==> config.mk <==
export PLATFORM = asap7
export DESIGN_NAME = hdr_pair_scheduler
export DESIGN_NICKNAME = d
export VERILOG_FILES = /design/src/rtl/hdr_sched_pkg.sv /design/src/rtl/hdr_credit_counter.sv /design/src/rtl/hdr_pair_scheduler.sv
export SDC_FILE = /design/constraint.sdc
export NUM_CORES = 1
export LEC_CHECK = 0
export BUFFER_PORTS_ARGS = -buffer_cell BUFx2_ASAP7_75t_R
export CORE_MARGIN = 2.5
export CORE_UTILIZATION = 35
export CORNER = TC
export CTS_BUF_LIST = BUFx4_ASAP7_75t_R BUFx8_ASAP7_75t_R
export CTS_CLUSTER_SIZE = 8
export DETAILED_ROUTE_END_ITERATION = 16
export GPL_ROUTABILITY_DRIVEN = 0
export MAX_ROUTING_LAYER = M5
export PLACE_DENSITY = 0.59
export SYNTH_ARGS = -nofsm -noshare
export SYNTH_HDL_FRONTEND = slang
export SYNTH_SLANG_ARGS = --single-unit
export TNS_END_PERCENT = 50
==> constraint.sdc <==
# times in ps, capacitances in fF
create_clock -name clk -period 635 [get_ports clk]
set_input_delay 95.25 -clock clk [delete_from_list [all_inputs] [get_ports clk]]
set_output_delay 95.25 -clock clk [all_outputs]
set_load 0.5 [all_outputs]
==> src/rtl/hdr_sched_pkg.sv <==
// hdr_sched_pkg: shared state encoding, default widths and pairing rule for the HDR pair scheduler
package hdr_sched_pkg;

   typedef enum logic [1:0] {IDLE, SEEK, RUN} state_t;

   localparam int DEF_CW  = 6;
   localparam int DEF_FCW = 16;

   // Mid-frame beats pair only when neither starts a frame and both agree on frame end
   function automatic logic legal_pair(input logic sop0, input logic sop1, input logic eop0, input logic eop1);
      return !sop0 && !sop1 && (eop0 == eop1);
   endfunction

endpackage

==> src/rtl/hdr_credit_counter.sv <==
// hdr_credit_counter: saturating credit tracker for the downstream output FIFO
module hdr_credit_counter #(
   parameter int DEPTH = 32,
   parameter int CW    = 6
) (
   input  logic          clk,
   input  logic          reset,
   input  logic          take_i,
   input  logic          give_i,
   output logic [CW-1:0] cred_o,
   output logic          avail_o
);

   localparam logic [CW-1:0] FULL = CW'(DEPTH);

   always_ff @(posedge clk or posedge reset)
      if (reset)
         cred_o <= FULL;
      else if (take_i && !give_i)
         cred_o <= cred_o - CW'(1);
      else if (give_i && !take_i && cred_o != FULL)
         cred_o <= cred_o + CW'(1);

   assign avail_o = cred_o != '0;

endmodule

==> src/rtl/hdr_pair_scheduler.sv <==
// hdr_pair_scheduler: pairs long/short exposure beats on SOP and issues them to the
// fixed-latency HDR merge stage only when an output-FIFO credit is available
module hdr_pair_scheduler
   import hdr_sched_pkg::*;
#(
   parameter int DATA_WIDTH = 32,
   parameter int FIFO_DEPTH = 32,
   parameter int CW         = DEF_CW,
   parameter int FCW        = DEF_FCW
) (
   input  logic                  clk,
   input  logic                  reset,
   input  logic                  enable_i,
   input  logic                  snk0_valid_i,
   input  logic [DATA_WIDTH-1:0] snk0_data_i,
   input  logic                  snk0_sop_i,
   input  logic                  snk0_eop_i,
   output logic                  snk0_ready_o,
   input  logic                  snk1_valid_i,
   input  logic [DATA_WIDTH-1:0] snk1_data_i,
   input  logic                  snk1_sop_i,
   input  logic                  snk1_eop_i,
   output logic                  snk1_ready_o,
   input  logic                  fifo_pop_i,
   output logic                  hdr_valid_o,
   output logic                  hdr_sop_o,
   output logic                  hdr_eop_o,
   output logic [DATA_WIDTH-1:0] hdr_data0_o,
   output logic [DATA_WIDTH-1:0] hdr_data1_o,
   output logic                  sync_err_o,
   output logic [FCW-1:0]        frame_cnt_o,
   output logic                  busy_o
);

   state_t        state, state_n;
   logic          fire, err, done, avail, both;
   logic [CW-1:0] cred;

   hdr_credit_counter #(.DEPTH(FIFO_DEPTH), .CW(CW)) u_cred (
      .clk     (clk),
      .reset   (reset),
      .take_i  (fire),
      .give_i  (fifo_pop_i),
      .cred_o  (cred),
      .avail_o (avail)
   );

   assign both = snk0_valid_i && snk1_valid_i;

   always_comb begin
      state_n      = state;
      fire         = 1'b0;
      err          = 1'b0;
      done         = 1'b0;
      snk0_ready_o = 1'b0;
      snk1_ready_o = 1'b0;
      unique case (state)
         IDLE: state_n = enable_i ? SEEK : IDLE;
         SEEK: begin
            // Non-SOP beats are flushed; a stream already at SOP waits for its partner
            fire         = enable_i && both && snk0_sop_i && snk1_sop_i && avail;
            snk0_ready_o = fire || (enable_i && snk0_valid_i && !snk0_sop_i);
            snk1_ready_o = fire || (enable_i && snk1_valid_i && !snk1_sop_i);
            state_n      = !enable_i ? IDLE : fire ? RUN : SEEK;
         end
         RUN: begin
            fire         = both && legal_pair(snk0_sop_i, snk1_sop_i, snk0_eop_i, snk1_eop_i) && avail;
            err          = both && !legal_pair(snk0_sop_i, snk1_sop_i, snk0_eop_i, snk1_eop_i);
            done         = fire && snk0_eop_i;
            snk0_ready_o = fire;
            snk1_ready_o = fire;
            state_n      = err ? SEEK : done ? (enable_i ? SEEK : IDLE) : RUN;
         end
         default: state_n = IDLE;
      endcase
   end

   always_ff @(posedge clk or posedge reset)
      if (reset) begin
         state       <= IDLE;
         hdr_valid_o <= 1'b0;
         hdr_sop_o   <= 1'b0;
         hdr_eop_o   <= 1'b0;
         hdr_data0_o <= '0;
         hdr_data1_o <= '0;
         sync_err_o  <= 1'b0;
         frame_cnt_o <= '0;
      end else begin
         state       <= state_n;
         hdr_valid_o <= fire;
         sync_err_o  <= err;
         if (fire) begin
            hdr_sop_o   <= snk0_sop_i;
            hdr_eop_o   <= snk0_eop_i;
            hdr_data0_o <= snk0_data_i;
            hdr_data1_o <= snk1_data_i;
         end
         if (done)
            frame_cnt_o <= frame_cnt_o + FCW'(1);
      end

   assign busy_o = state != IDLE;

   // Credits can never exceed the FIFO size
   assert property (@(posedge clk) disable iff (reset) cred <= CW'(FIFO_DEPTH));

endmodule
==> flow_metrics.py, run 1 <==
metrics = {
    "placed_design": {
        "place_hpwl_um": 1279,
        "io_buffers": 160,
    },
    "cts": {
        "cts_root_buf": "BUFx4",
        "cts_tree": "done",
        "h-tree-depth": 3,
        "clkLatencyLatePin_ps": 66,
        "clock_path_buffers": 2,
        "numCtsBuffers": 9,
        "cts_resized": 0,
        "cts_sinks": 92,
        "clk_pin_slew_worst_paths_ps": 30,
        "hold_buffers": 0,
        "postCtsSetupBuffers": 0,
    },
    "power_and_ir_drop": {
        "leakagePower_nw": 56.77,
        "p_per_area_mw_per_mm2": 5293,
        "power_mw": 0.4320,
        "irDropWorstVdd_uv": 1302,
    },
    "timing": {
        "fmax_mhz": 2100,
        "fin_worst_skew_ps": 4.124,
        "slew-limit-headroom_pct": 25.72,
        "tightest_slew_ps": 237.7,
        "grt_setup_unrepaired": "false",
        "setup_violations": 0,
        "hold_viol_final": 0,
        "finalCriticalPeriod_ps": 476.2,
        "slew_viol_final": 0,
        "setup_tns_ps": 0,
        "final.period_utilization_pct": 74.99,
    },
    "worst_setup_path": {
        "reg2reg_to": "u_cred.cred_o[4]$_DFFE_PP0P_",
        "endpoint": "snk1_ready_o",
        "startpoint_type": "flop",
        "crit_arrival_ps": 381,
        "rrSetupSlack_ps": 206,
        "critical_path_required_ps": 540,
        "ff2ff_path_depth": 7,
        "cp_max_fo": 28,
        "r2r_start": "u_cred.cred_o[2]$_DFFE_PP0P_",
        "worstSetupPathType": "reg2out",
        "critPathCaptureType": "primary output",
        "crit_start": "u_cred.cred_o[2]$_DFFE_PP0P_",
    },
    "synth": {
        "netlist-cell-type-count": 27,
        "avgSynthCellArea_um2": 0.1448,
        "yosysSeqAreaShare_pct": 56.02,
        "syn_inst": 430,
        "yosysWarnings": 1,
        "ys_seq_elements": 92,
        "synth_area_um2": 62.26,
    },
    "global_route": {
        "grt_max_degree": 71,
        "grt_pass1_wl_um": 2486,
        "grt_pass1_vias": 4276,
        "grt.total_usage_pct": 7.647,
        "gr-total-overflow": 0,
    },
    "route": {
        "drc": 0,
        "ant_nets": 0,
        "wirelength_um": 1651,
        "wl_per_cell_um": 2.114,
        "viasPerCell": 5.919,
        "drtIter0Drc": 108,
        "firstDrtPassIters": 3,
        "via_count": 4623,
    },
    "hold_path": {
        "min-delay-start": "snk0_data_i[21]",
        "hold_class": "in2reg",
    },
    "die": {
        "die_w_um": 18.34,
        "rows": 48,
        "floorplan.initialDensity_pct": 36.16,
        "die_y_um": 18.34,
        "coreArea_um2": 172.2,
        "ios": 161,
        "dieArea_um2": 336.2,
    },
    "final_layout": {
        "mostFrequentLayoutCells": "BUFx2 (160), INVx1 (95), DFFASRHQNx1 (92), TIEHIx1 (92), AND2x2 (73)",
        "drive_above_1_share_pct": 40.88,
        "num-nets-final": 755,
        "diodes": 0,
        "mostFrequentLayoutCell": "BUFx2",
        "synthToLayoutAreaGrowth_pct": 31.10,
    },
    "flow_run": {
        "cap_violations": 0,
    },
    "outcome": {
        "status": "finished clean",
    },
}
==> power breakdown <==
group	internal (mW)	total (mW)	switching, mW	leakage [nW]
combinational	0.0874	0.147	0.0595	40.0
sequential	0.175	0.193	0.0178	15.0
clock	0.0324	0.0919	0.0595	1.69
==> flip-flops by register name, summed over array words and instances (netlist names) <==
register	flops
hdr_data1_o	32
frame_cnt_o	16
hdr_data0_o	32
state	2
sync_err_o	1
hdr_valid_o	1
hdr_sop_o	1
hdr_eop_o	1
u_cred.cred_o	6
==> layer usage <==
metal	routed length [um]	global-route usage, %
M7	0	-
M6	0	-
M5	150	3.654
M4	142	2.284
M3	735	10.87
M2	623	12.16
==> synthesized netlist by cell type <==
| cell | count | share of area, % |
|---|---|---|
| AND2x2 | 73 | 10 |
| OAI21x1 | 5 | 0.94 |
| NOR2x1 | 5 | 0.70 |
| AND3x1 | 6 | 0.84 |
| OA211x2 | 1 | 0.19 |
| OR5x1 | 6 | 1.1 |
| TIEHIx1 | 1 | 0.070 |
| AOI21x1 | 3 | 0.56 |
| AND4x1 | 5 | 0.82 |
| XOR2x2 | 1 | 0.26 |
| AO32x1 | 1 | 0.19 |
| OR2x2 | 2 | 0.28 |
| AO21x1 | 72 | 10 |
| INVx1 | 97 | 6.8 |
| XNOR2x2 | 15 | 3.9 |
| AND5x1 | 2 | 0.37 |
| XNOR2x1 | 1 | 0.28 |
| OA22x2 | 1 | 0.23 |
| NAND2x1 | 4 | 0.56 |
| BUFx2 | 15 | 1.8 |
| OAI22x1 | 1 | 0.23 |
| FAx1 | 1 | 0.33 |
| OA21x2 | 5 | 0.82 |
| OR3x1 | 9 | 1.3 |
| AOI211x1 | 1 | 0.28 |
| DFFASRHQNx1 | 92 | 56 |
| OR4x1 | 5 | 0.82 |
==> layout make-up <==
| cell class | count | area (um^2) |
|---|---|---|
| fill | 940 | 90.54 |
| sequential | 92 | 34.88 |
| multi-input combinational | 225 | 22.02 |
| timing repair buffer | 163 | 11.93 |
| inverter | 97 | 4.287 |
| tie | 92 | 4.024 |
| tap | 96 | 2.799 |
| clock buffer | 10 | 1.021 |
| clock inverter | 6 | 0.6707 |
==> per-stage QoR <==
stage | instance area [um^2] | worst slack (ps) | utilization [%] | hold slack [ps] | std cells
6_report | 81.62 | 158.8 | 47.41 | 44.01 | 781
5_1_grt | 81.62 | 137.7 | 47.41 | 38.62 | 781
4_1_cts | 81.62 | 149.9 | 47.41 | 41.34 | 781
3_5_place_dp | 79.93 | 158.3 | 46.43 | 58.64 | 765
3_3_place_gp | 79.93 | 159.5 | 46.43 | 58.79 | 765
2_1_floorplan | 66.24 | 188.7 | - | 55.60 | 521
==> worst max-delay path: stages (launching register included) <==
cell and delay (ps):
DFFASRHQNx1 85, AND5x1 60, AO21x1 42, AO21x2 59, INVx2 20, OR2x2 27
BUFx2 19
==> logic make-up after synthesis <==
kind of cell | share of synthesized area [%]
and+or+nand+nor | 17.05
buffers and inverters | 8.571
DFF | 56.02
AOI/OAI and AO/OA | 13.56
xor gates and xnor gates | 4.403
adders and majority gates | 0.3279
other | 0.07026
==> worst min path at each step <==
stage	endpoint	slack, ps	cells after the start
global route	hdr_data0_o[27]$_DFFE_PP0P_	39	2
CTS	hdr_data0_o[28]$_DFFE_PP0P_	41	2
global placement	hdr_sop_o$_DFFE_PP0P_	59	1
floorplan	hdr_sop_o$_DFFE_PP0P_	56	1
finish	hdr_data0_o[21]$_DFFE_PP0P_	44	2
detailed placement	hdr_sop_o$_DFFE_PP0P_	59	1
No activity file was read; power rests on OpenSTA's default activity.
==> inputs of run 2 (changes only) <==
Settings changed: ABC_AREA from default to 1, PLACE_DENSITY 0.59 to 0.58.
Clock period 635 ps to 480 ps, I/O delays scaled along.
==> run 2 against run 1 <==
  * Global-route usage is 0.31 points lower
  * Final area is 4.0% higher
  * Sequential power is 69% higher
  * Worst setup slack worse by 64 ps
  * Non-clock buffer count stayed put
  * Synthesized cell count is 6.0% higher
  * Total power is 64% higher
  * Critical path depth is 4 higher
==> flow_metrics.py, run 2 <==
metrics = {
    "synth": {
        "synth_ff_type": "DFFASRHQNx1",
        "synth.largest_area_cell": "DFFASRHQNx1",
        "synthTopCellsByArea": "DFFASRHQNx1 (53%), NOR2x1 (11%), AO21x1 (10%), INVx1 (6.7%), XOR2x2 (3.9%)",
        "ys_seq_elements": 92,
        "synth_area_um2": 65.22,
        "avgSynthCellArea_um2": 0.1430,
        "yosysSeqAreaShare_pct": 53.48,
        "synth_top_area_share_pct": 53.48,
        "netlist-cell-type-count": 26,
        "syn_inst": 456,
        "yosysWarnings": 1,
        "postSynth.asyncResetShare_pct": 100.0,
        "yosysMostFrequentCell": "INVx1",
        "synth_commonest_cells": "INVx1 (100), DFFASRHQNx1 (92), NOR2x1 (81)",
    },
    "placed_design": {
        "dp.cells": 793,
        "io_buffers": 160,
        "place_hpwl_um": 1291,
    },
    "global_route": {
        "grt_use_m3_pct": 10.29,
        "grt.total_usage_pct": 7.336,
        "grt_pass1_wl_um": 2457,
        "grt_max_degree": 74,
        "grt_util_m2_pct": 10.91,
        "grtUsagem4_pct": 2.876,
        "grt_pass1_vias": 4410,
        "grt_busiest_layer": "M2",
        "gr-total-overflow": 0,
    },
    "die": {
        "die_w_um": 18.65,
        "die_y_um": 18.65,
        "dieArea_um2": 347.8,
        "floorplan.initialDensity_pct": 36.22,
        "ios": 161,
        "coreArea_um2": 180.0,
        "rows": 49,
    },
    "power_and_ir_drop": {
        "leakagePower_nw": 55.56,
        "switchingPower_mw": 0.2435,
        "internal_power_mw": 0.4667,
        "irDropWorstVdd_uv": 2333,
        "p_comb_share_pct": 35.4,
        "swShare_pct": 34.29,
        "power_frac_clock_pct": 18.7,
        "p_per_area_mw_per_mm2": 8371,
        "seq_power_share_pct": 45.9,
    },
    "route": {
        "wl_m3_um": 718,
        "drc": 0,
        "wl_per_cell_um": 2.000,
        "via_count": 4595,
        "firstDrtPassIters": 4,
        "viasPerCell": 5.680,
        "drtIter0Drc": 115,
        "routedLengthm2_um": 552,
        "ant_nets": 0,
        "wirelength_um": 1618,
        "wl_m4_um": 179,
    },
    "cts": {
        "numCtsBuffers": 9,
        "postCtsSetupBuffers": 0,
        "cts_tree": "done",
        "cts_sinks": 92,
        "h-tree-depth": 3,
        "clk_pin_slew_worst_paths_ps": 31,
        "cts_root_buf": "BUFx4",
        "hold_buffers": 0,
        "clkLatencyLatePin_ps": 67,
        "cts_resized": 0,
        "clock_path_buffers": 2,
    },
    "final_layout": {
        "reg_top3": "hdr_data0_o x32, hdr_data1_o x32, frame_cnt_o x16",
        "diodes": 0,
        "synthToLayoutAreaGrowth_pct": 30.11,
        "drive_above_1_share_pct": 31.08,
        "fillCellCount": 997,
        "fin_cells": 809,
        "num-nets-final": 781,
        "mostFrequentLayoutCells": "BUFx2 (160), INVx1 (99), DFFASRHQNx1 (92), TIEHIx1 (92), NOR2x1 (81)",
        "final_util_pct": 47.13,
        "mostFrequentLayoutCell": "BUFx2",
    },
    "timing": {
        "fmax_mhz": 2594,
        "setup_violations": 0,
        "tightest_slew_ps": 226.6,
        "final.period_utilization_pct": 80.32,
        "fin_worst_skew_ps": 5.657,
        "grt_setup_unrepaired": "false",
        "slew-limit-headroom_pct": 29.18,
        "setup_tns_ps": 0,
        "hold_viol_final": 0,
        "slew_viol_final": 0,
        "finalCriticalPeriod_ps": 385.5,
    },
    "worst_setup_path": {
        "startpoint_type": "flop",
        "crit_arrival_ps": 435,
        "worstSetupPathType": "reg2reg",
        "critical_path_required_ps": 529,
        "critPathCaptureType": "flop",
        "cp_max_fo": 11,
        "max_stage_delay_ps": 85,
        "critPathSlowestCell": "DFFASRHQNx1",
        "cp_cell_sequence": "NAND2x2, NOR2x2, AOI21x1, NAND3x1, AOI21x1, INVx1, NAND2x2, INVx2, NOR2x1, AO21x1",
    },
    "outcome": {
        "status": "finished clean",
    },
    "flow_run": {
        "cap_violations": 0,
    },
    "hold_path": {
        "hold_class": "in2reg",
    },
}
-- run 2: changes by cell type after synthesis, moves of 4 or more --
cell     change
NAND3x1      +4
OAI21x1      +4
XNOR2x2     -14
NAND2x1      +8
AND4x1       -4
NAND2x2      +6
OR5x1        -6
AND3x1       +5
NOR2x1      +76
AND2x2      -64
XOR2x2      +15
OR3x1        -7
OR4x1        -5
-- run 2: layout make-up --
| class | instances | area [um^2] | share of cell area, % |
|---|---|---|---|
| Tie cell | 92 | 4.024 | 4.742 |
| Timing Repair Buffer | 163 | 12.10 | 14.26 |
| Tap cell | 98 | 2.858 | 3.368 |
| Clock buffer | 10 | 1.094 | 1.289 |
| Clock inverter | 6 | 0.7873 | 0.9278 |
| Sequential cell | 92 | 34.88 | 41.10 |
| Multi-Input combinational cell | 247 | 24.65 | 29.06 |
| Inverter | 101 | 4.461 | 5.258 |
-- run 2: routing by layer --
metal | part of all wire (%) | vias to the layer above
M1 | - | 1776
M2 | 34 | 2428
M3 | 44 | 275
M4 | 11 | 116
M5 | 10 | 0
M6 | 0 | 0
M7 | 0 | -
-- run 2: power by group through the flow --
| stage | clock (mW) | combinational [mW] | sequential, mW |
|---|---|---|---|
| 2_1_floorplan | 0 | 0.168 | 0.328 |
| 3_3_place_gp | 0 | 0.254 | 0.332 |
| 3_5_place_dp | 0 | 0.256 | 0.333 |
| 4_1_cts | 0.135 | 0.257 | 0.327 |
| 5_1_grt | 0.143 | 0.271 | 0.331 |
| 6_report | 0.133 | 0.252 | 0.326 |
-- run 2: path summary, 6_finish.rpt --
kind                                         startpoint                           end  slack (ps)  depth (start not counted)
hold / removal                          snk0_data_i[14]   hdr_data0_o[14]$_DFFE_PP0P_          19                          2
hold reg to reg             frame_cnt_o[15]$_DFFE_PP0P_   frame_cnt_o[15]$_DFFE_PP0P_          62                          1
setup reg to reg           u_cred.cred_o[2]$_DFFE_PP0P_  u_cred.cred_o[1]$_DFFE_PP0P_          94                         10
max in group asynchronous                         reset   hdr_data1_o[17]$_DFFE_PP0P_         335                          3
min in group asynchronous                         reset    frame_cnt_o[4]$_DFFE_PP0P_          28                          2
setup / recovery           u_cred.cred_o[2]$_DFFE_PP0P_  u_cred.cred_o[1]$_DFFE_PP0P_          94                         10
-- run 2: stage by stage --
step	total power, mW	hold slack [ps]	setup WS (ps)	cell area [um^2]
floorplan	0.4962	59.61	56.93	69.20
global placement	0.5862	61.26	95.75	82.97
detailed placement	0.5885	63.73	88.79	82.97
CTS	0.7189	17.48	93.98	84.86
global route	0.7444	14.23	75.08	84.86
finish	0.7103	19.44	94.46	84.86
-- run 2: worst max-delay path: cells and delay by family, from the launching register on --
family | cells | cell delay (ps)
flip-flops | 1 | 85
AND/OR/NAND/NOR | 5 | 120
AO/OA/AOI/OAI | 3 | 100
buffers and inverters | 2 | 58
-- run 2: logic make-up (layout without fill, tap and decap cells) --
| kind of cell | Yosys count | count (layout) | synth area share, % |
|---|---|---|---|
| xor gates and xnor gates | 19 | 19 | 4.717 |
| buffers and inverters | 116 | 280 | 8.652 |
| adders and majority gates | 1 | 1 | 0.3130 |
| and+or+nand+nor | 131 | 131 | 19.09 |
| DFF | 92 | 92 | 53.48 |
| AOI/OAI and AO/OA | 96 | 96 | 13.68 |
| other | 1 | 92 | 0.06707 |
